File: src/rtl/register_file.sv
// General-purpose register bank: DEPTH x WIDTH entries with two combinational
// read ports and one synchronous write port. Entry 0 is hardwired to zero.
// With BYPASS set, a legal write is forwarded to the read ports in the same
// cycle. Writes to entry 0 or beyond DEPTH-1 are dropped and raise no wr_ack.
module register_file #(
   parameter int               WIDTH     = 32,
   parameter int               DEPTH     = 32,
   parameter int               ADDR_W    = 5,
   parameter int               BYPASS    = 1,
   parameter logic [WIDTH-1:0] RESET_VAL = '0
) (
   input  logic              CLK,
   input  logic              RST_N,
   input  logic              we,
   input  logic [ADDR_W-1:0] waddr,
   input  logic [WIDTH-1:0]  wdata,
   input  logic [ADDR_W-1:0] raddr1,
   output logic [WIDTH-1:0]  rdata1,
   input  logic [ADDR_W-1:0] raddr2,
   output logic [WIDTH-1:0]  rdata2,
   output logic              wr_ack
);

   genvar gi;

   // Entry 0 is never stored; the array starts at index 1.
   // Every entry is reset, so the bank is built from flops rather than RAM.
   logic [WIDTH-1:0] mem_reg [1:DEPTH-1];
   logic             wr_ack_reg;
   logic             waddr_legal;
   logic             bypass_en;

   // A write target must be non-zero and inside the populated range.
   assign waddr_legal = (waddr != '0) && (32'(waddr) < DEPTH);

   // Forwarding is only meaningful when the write will actually land, and is
   // held off during reset so reads show the stored contents.
   assign bypass_en = (BYPASS != 0) && RST_N && we && waddr_legal;

   // Storage update: reset loads RESET_VAL everywhere, otherwise one legal write.
   always_ff @(posedge CLK) begin
      for (int i = 1; i < DEPTH; i++) begin
         if (!RST_N) begin
            mem_reg[i] <= RESET_VAL;
         end else if (we && waddr_legal && (waddr == ADDR_W'(i))) begin
            mem_reg[i] <= wdata;
         end
      end
   end

   // Write acknowledge: one-cycle pulse following each accepted write.
   always_ff @(posedge CLK) begin
      if (!RST_N) begin
         wr_ack_reg <= 1'b0;
      end else begin
         wr_ack_reg <= we && waddr_legal;
      end
   end

   assign wr_ack = wr_ack_reg;

   // Two identical read ports; index 0 serves raddr1, index 1 serves raddr2.
   for (gi = 0; gi < 2; gi++) begin : g_rport
      logic [ADDR_W-1:0] raddr_sel;
      logic [WIDTH-1:0]  rdata_next;

      assign raddr_sel = (gi == 0) ? raddr1 : raddr2;

      // Read mux: zero by default (covers entry 0 and out-of-range), stored
      // entry on a match, forwarded write data when bypass applies.
      always_comb begin
         rdata_next = '0;
         for (int i = 1; i < DEPTH; i++) begin
            if (raddr_sel == ADDR_W'(i)) begin
               rdata_next = mem_reg[i];
            end
         end
         if (bypass_en && (raddr_sel == waddr)) begin
            rdata_next = wdata;
         end
      end
   end

   assign rdata1 = g_rport[0].rdata_next;
   assign rdata2 = g_rport[1].rdata_next;

endmodule

File: config.mk
export PLATFORM = asap7
export DESIGN_NAME = register_file
export DESIGN_NICKNAME = d
export VERILOG_FILES = /design/src/rtl/register_file.sv
export SDC_FILE = /design/constraint.sdc
export NUM_CORES = 2
export LEC_CHECK = 0
export BUFFER_PORTS_ARGS = -buffer_cell BUFx2_ASAP7_75t_R
export CAP_MARGIN = 40
export CORE_UTILIZATION = 41
export CORNER = WC
export CTS_CLUSTER_SIZE = 20
export DETAILED_ROUTE_END_ITERATION = 8
export GPL_ROUTABILITY_DRIVEN = 0
export GPL_TIMING_DRIVEN = 0
export PLACE_DENSITY = 0.58
export SYNTH_ARGS = -nofsm -noshare
export SYNTH_HDL_FRONTEND = slang
export SYNTH_SLANG_ARGS = --single-unit
File: constraint.sdc
# times in ps, capacitances in fF
create_clock -name CLK -period 960 [get_ports CLK]
set_clock_uncertainty 20 [all_clocks]
set_input_delay 48 -clock CLK [delete_from_list [all_inputs] [get_ports CLK]]
set_output_delay 48 -clock CLK [all_outputs]
set_load 1 [all_outputs]
* Yosys cells after proc, flatten, opt, wreduce, memory -nomap -nowiden
Memories as Yosys holds them, arrays and structs flattened.
Index checks and enable logic that the tools add are counted.
** Cells by class
- Add/subtract/negate cells :: 0
- Multiply operators :: 0
- Divide/modulo/power cells :: 0
- $lt $le $gt $ge :: 0
- Equal/unequal tests :: 95
- Shifts and indexed selects :: 0
- Muxes and demuxes :: 189
- Bitwise logic cells :: 31
- Reduce and logical (&&, ||, !) cells :: 37
** Operators by type and width (number)
- $mux 32 :: 95
- $eq 5x5->1 const B :: 48
- $eq 5x4->1 const B :: 24
- $mux 1 :: 94
- $eq 5x3->1 const B :: 12
- $logic_and 1x1->1 :: 36
- $or 1x1->1 :: 31
- $eq 5x2->1 const B :: 6
- $eq 5x1->1 const B :: 3
- $eq 5x5->1 :: 2
- $reduce_bool 5->1 :: 1
** Word-level totals
- Bits in registers :: 1
- Latch bits :: 0
- Bits in writable memories :: 992
- ROM bits :: 0
- Input bits :: 50
- Output and inout port bits :: 65
- Logic and storage cells :: 354
- Memories kept :: 1
** Memories
- mem_reg :: words 31, width 32, read ports 31, clocked after memory_dff 0, wr ports 31, line 28 : logic [WIDTH-1:0] mem_reg [1:DEPTH-1];

* Logic depth before layout (Yosys ltp)
- Depth in word-level cells :: 33
- Gate-level depth with buffers :: 16
- Depth with buffers taken out :: 12

* Least setup slack after synthesis
Ideal clock, no wire load.
- Kind :: in2out
- Start :: input port raddr1[3]
- End :: output port rdata1[11]
- Data arrival time :: 659.8 ps
- Data required time :: 892.0 ps
- Setup slack :: 232.2 ps
- Stages :: 14
- Cells stage by stage :: BUFx4f -> OR3x1 -> OR3x1 -> BUFx6f -> OA222x2 -> AND3x1 -> OA21x2 -> OA222x2 -> AO222x2 -> AO222x2 -> OA21x2 -> OA21x2 -> OA211x2 -> AOI21x1
** Between the ends
- Longest elaborated chain between the ends :: 33
** Ends and longest elaborated chain
- start: declaration :: line 17 : input logic [ADDR_W-1:0] raddr1,
- $eq 5x1->1 :: line 74 : if (raddr_sel == ADDR_W'(i)) begin
- $mux 32 (31 in a row) :: line 74
- $mux 32 (*) :: line 78 : if (bypass_en && (raddr_sel == waddr)) begin
- end: declaration :: line 18 : output logic [WIDTH-1:0] rdata1,
Mark *: on every way between the ends. The rest lies on a longest branch, timed or not.

* Worst setup path in the final report
- Start :: input port raddr2[0]
- End :: output port rdata2[26]
** Between the ends
- Longest elaborated chain between the ends :: 33
** Ends and longest elaborated chain
- start: declaration :: line 19 : input logic [ADDR_W-1:0] raddr2,
- $eq 5x1->1 :: line 74
- $mux 32 (31 in a row) :: line 74
- $mux 32 (*) :: line 78
- end: declaration :: line 20 : output logic [WIDTH-1:0] rdata2,
Marks and branches as above.

==> flow_metrics.tcl <==
set metrics [dict create \
    synthSimpleGateAreaFrac_pct 17.8 \
    grt_pass1_vias 57600 \
    synth_area_um2 792 \
    synth_compound_area_share_pct 33.3 \
    synth-xor-area-share_pct 0.203 \
    hold_viol 0 \
    area_delta_synth_final_pct 7.20 \
    cts_tree "done" \
    cap_violations 0 \
    rsz0062_at_grt "false" \
    ys_seq_elements 993 \
    die_h_um 45.9 \
    critPathSlowestCell "BUFx2" \
    synth.distinct_cells 37 \
    clock-root-buffer "BUFx16f" \
    largest_reg_flops 992 \
    setup_viol 5 \
    clock-sinks 993 \
    drive_above_1_share_pct 26.0 \
    overflow 0 \
    diodes 0 \
    leakagePower_nw 11500 \
    cts_buffers 59 \
    htreeDepth 2 \
    power.total_mw 2.16 \
    crit_top_cell "BUFx2" \
    path_class "in -> out" \
    final_area_um2 849 \
    worstMarginPinSlew_ps 195 \
    num_vias 72000 \
    p_per_area_nw_per_um2 2550 \
    fin_crit_ps 973 \
    violations "negative setup slack" \
    path_cells "BUFx2, BUFx4f, NAND2x1, OR4x2, AND2x2, BUFx2, OA21x2, AND3x1, OA21x2, OA222x2, AO21x1, AO222x2, AOI211x1, OR4x1, OA211x2, BUFx2, BUFx2" \
    min_path_type "in -> reg" \
    row_count 162 \
    yosysMostFrequentCell "AO21x1" \
    drc_errors 0 \
    m3_usage_pct 35.3 \
    yosysWarnings 2 \
    fmaxAchievable_mhz 1030 \
    synth_top_cell_area_share_pct 36.6 \
    slew_headroom_pct 39.1 \
    cts_buffer_depth 3 \
    globalRouteTotalUtil_pct 18.0 \
    cp_top_family "compound AO/OA/AOI/OAI gates" \
    critPathCaptureType "primary output" \
    gr-max-usage-layer "M2" \
    avgSynthCellArea_um2 0.119 \
    core_um2 1920 \
    grtUsagem2_pct 39.6 \
    die_w_um 45.9 \
    async_reset_ff_share_pct 0 \
    start_kind "input pin" \
    grt_pass1_wl_um 43800 \
    synthTopCellsByCount "1,186 x AO21x1, 1,102 x AND3x1, 1,009 x INVx1" \
    slowest_delay_ps 69 \
    crit_buf_inv 5 \
    synth_fp_nets 6695 \
    routed_wl_um 33400 \
    slew_violations 0 \
    finalNetCount 6935 \
    ant_nets 0 \
    drt_iter0_markers 2168 \
    cp.required_ps 892 \
    syn_inst 6645 \
    ys_top_cells_by_area "DFFHQNx1 37%, AO21x1 13%, AND3x1 12%" \
    start_util_pct 41.2 \
    crit_arrival_ps 905 \
    floorplan.die_area_um2 2110 \
    firstDrtPassIters 5 \
    hpwl_um 26100 \
    synth_flop_cell "DFFHQNx1" \
    ios 115 \
    ir_drop_mv 1.62 \
    setup_ws_ps -13.2 \
    wl_per_cell_um 4.56 \
    outcome "finished, violations left" \
    clk_pin_slew_ps 24 \
    use_m4_pct 8.49 \
    synth-seq-area-share_pct 36.6 \
    synthAdderAreaFrac_pct 0 \
    routed_via_density 9.83 \
    insertion_delay_ps 136 \
    port_buffers 105 \
    synth_top_cell_by_area "DFFHQNx1" \
    final_util_pct 44.2 \
    synth_comb_area_leader "compound AO/OA/AOI/OAI gates" \
    fin_crit_sh_pct 101 \
    crit_fanout 10 \
    placedInstanceArea_um2 811 \
    grt_max_degree 21 \
]
[cells in the final DEF, fill, tap and decap left out, drive strengths merged]
master and n:
OR5 4, INV 1015, CKINVDC 1, AND4 63
NOR2 59, BUF 973, AOI221 15, AOI22 96
OA22 145, AO22 108, OAI22 16, AOI211 28
OR3 50, AND2 48, AO222 58, OR2 71
OA222 111, AO221 126, AND5 3, NAND2 129
AO32 56, NOR3 5, AO21 1186, OA211 130
OAI21 21, OA221 16, DFFHQN 993, OR4 46
AOI21 23, XOR2 10, NAND3 1, AND3 1102
OA21 215
[power by group]
| part | total [mW] | switching, mW | internal (mW) | leakage, nW |
|---|---|---|---|---|
| Sequential | 0.985 | 0.00574 | 0.977 | 2500 |
| Combinational | 0.266 | 0.155 | 0.103 | 8330 |
| Clock | 0.913 | 0.366 | 0.546 | 670 |
| Total | 2.16 | 0.527 | 1.63 | 11500 |
[layer usage]
metal,up-vias,wire length [um]
M7,-,56
M3,7351,15400
M1,23900,-
M5,39,1380
M2,39900,11000
M4,793,5560
M6,19,68
[through the flow]
step | setup TNS [ps] | hold WS [ps] | std cells | setup WS, ps
after floorplan | 0 | 40.7 | 6645 | 232
after global placement | -473 | 95.2 | 7156 | -40.7
after detailed placement | -456 | 95.1 | 7156 | -39.6
after CTS | 0 | 0.710 | 7327 | 0.0885
after global routing | 0 | 6.30 | 7329 | 0.104
final | -31.7 | 15.8 | 7329 | -13.2
[path summary, 6_finish.rpt]
check,from,depth (start not counted),slack (ps),endpoint
max,raddr2[0],17,-13,rdata2[26]
min,wdata[1],4,16,mem_reg[0][257]
max reg2reg,mem_reg[0][256],4,704,mem_reg[0][256]
min reg2reg,mem_reg[0][869],3,97,mem_reg[0][869]
[kinds of logic after synthesis]
family	count (synthesis)
AOI/OAI and AO/OA	2350
buffers and inverters	1711
and+or+nand+nor	1581
DFF	993
xor gates and xnor gates	10
[final cells by class]
type                       instances  area (um2)
fill                            9996        1070
multi-input combinational       3941         407
sequential                       993         290
buffer                           701        52.4
inverter                        1010        44.2
clock buffer                      93        30.0
timing repair buffer             179        13.0
tap                              406        11.8
clock inverter                     6       0.860
[repair_timing]
action | in CTS | in global routing
endpoints found under the setup margin | 23 | 29
hold endpoints to repair | 33 | 0
pin swaps | 3 | 5
resized for setup | 26 | 24
setup buffers | 1 | 1
hold buffers | 71 | 0
gates cloned | 0 | 1
[worst register-to-register path: cells and delay by family (launching register included)]
family                 cells  stage delay, ps
flip-flops                 1             108
buffers and inverters      2              52
AND/OR/NAND/NOR            1              39
AO/OA/AOI/OAI              1              24
No activity file was read; power rests on OpenSTA's default activity.
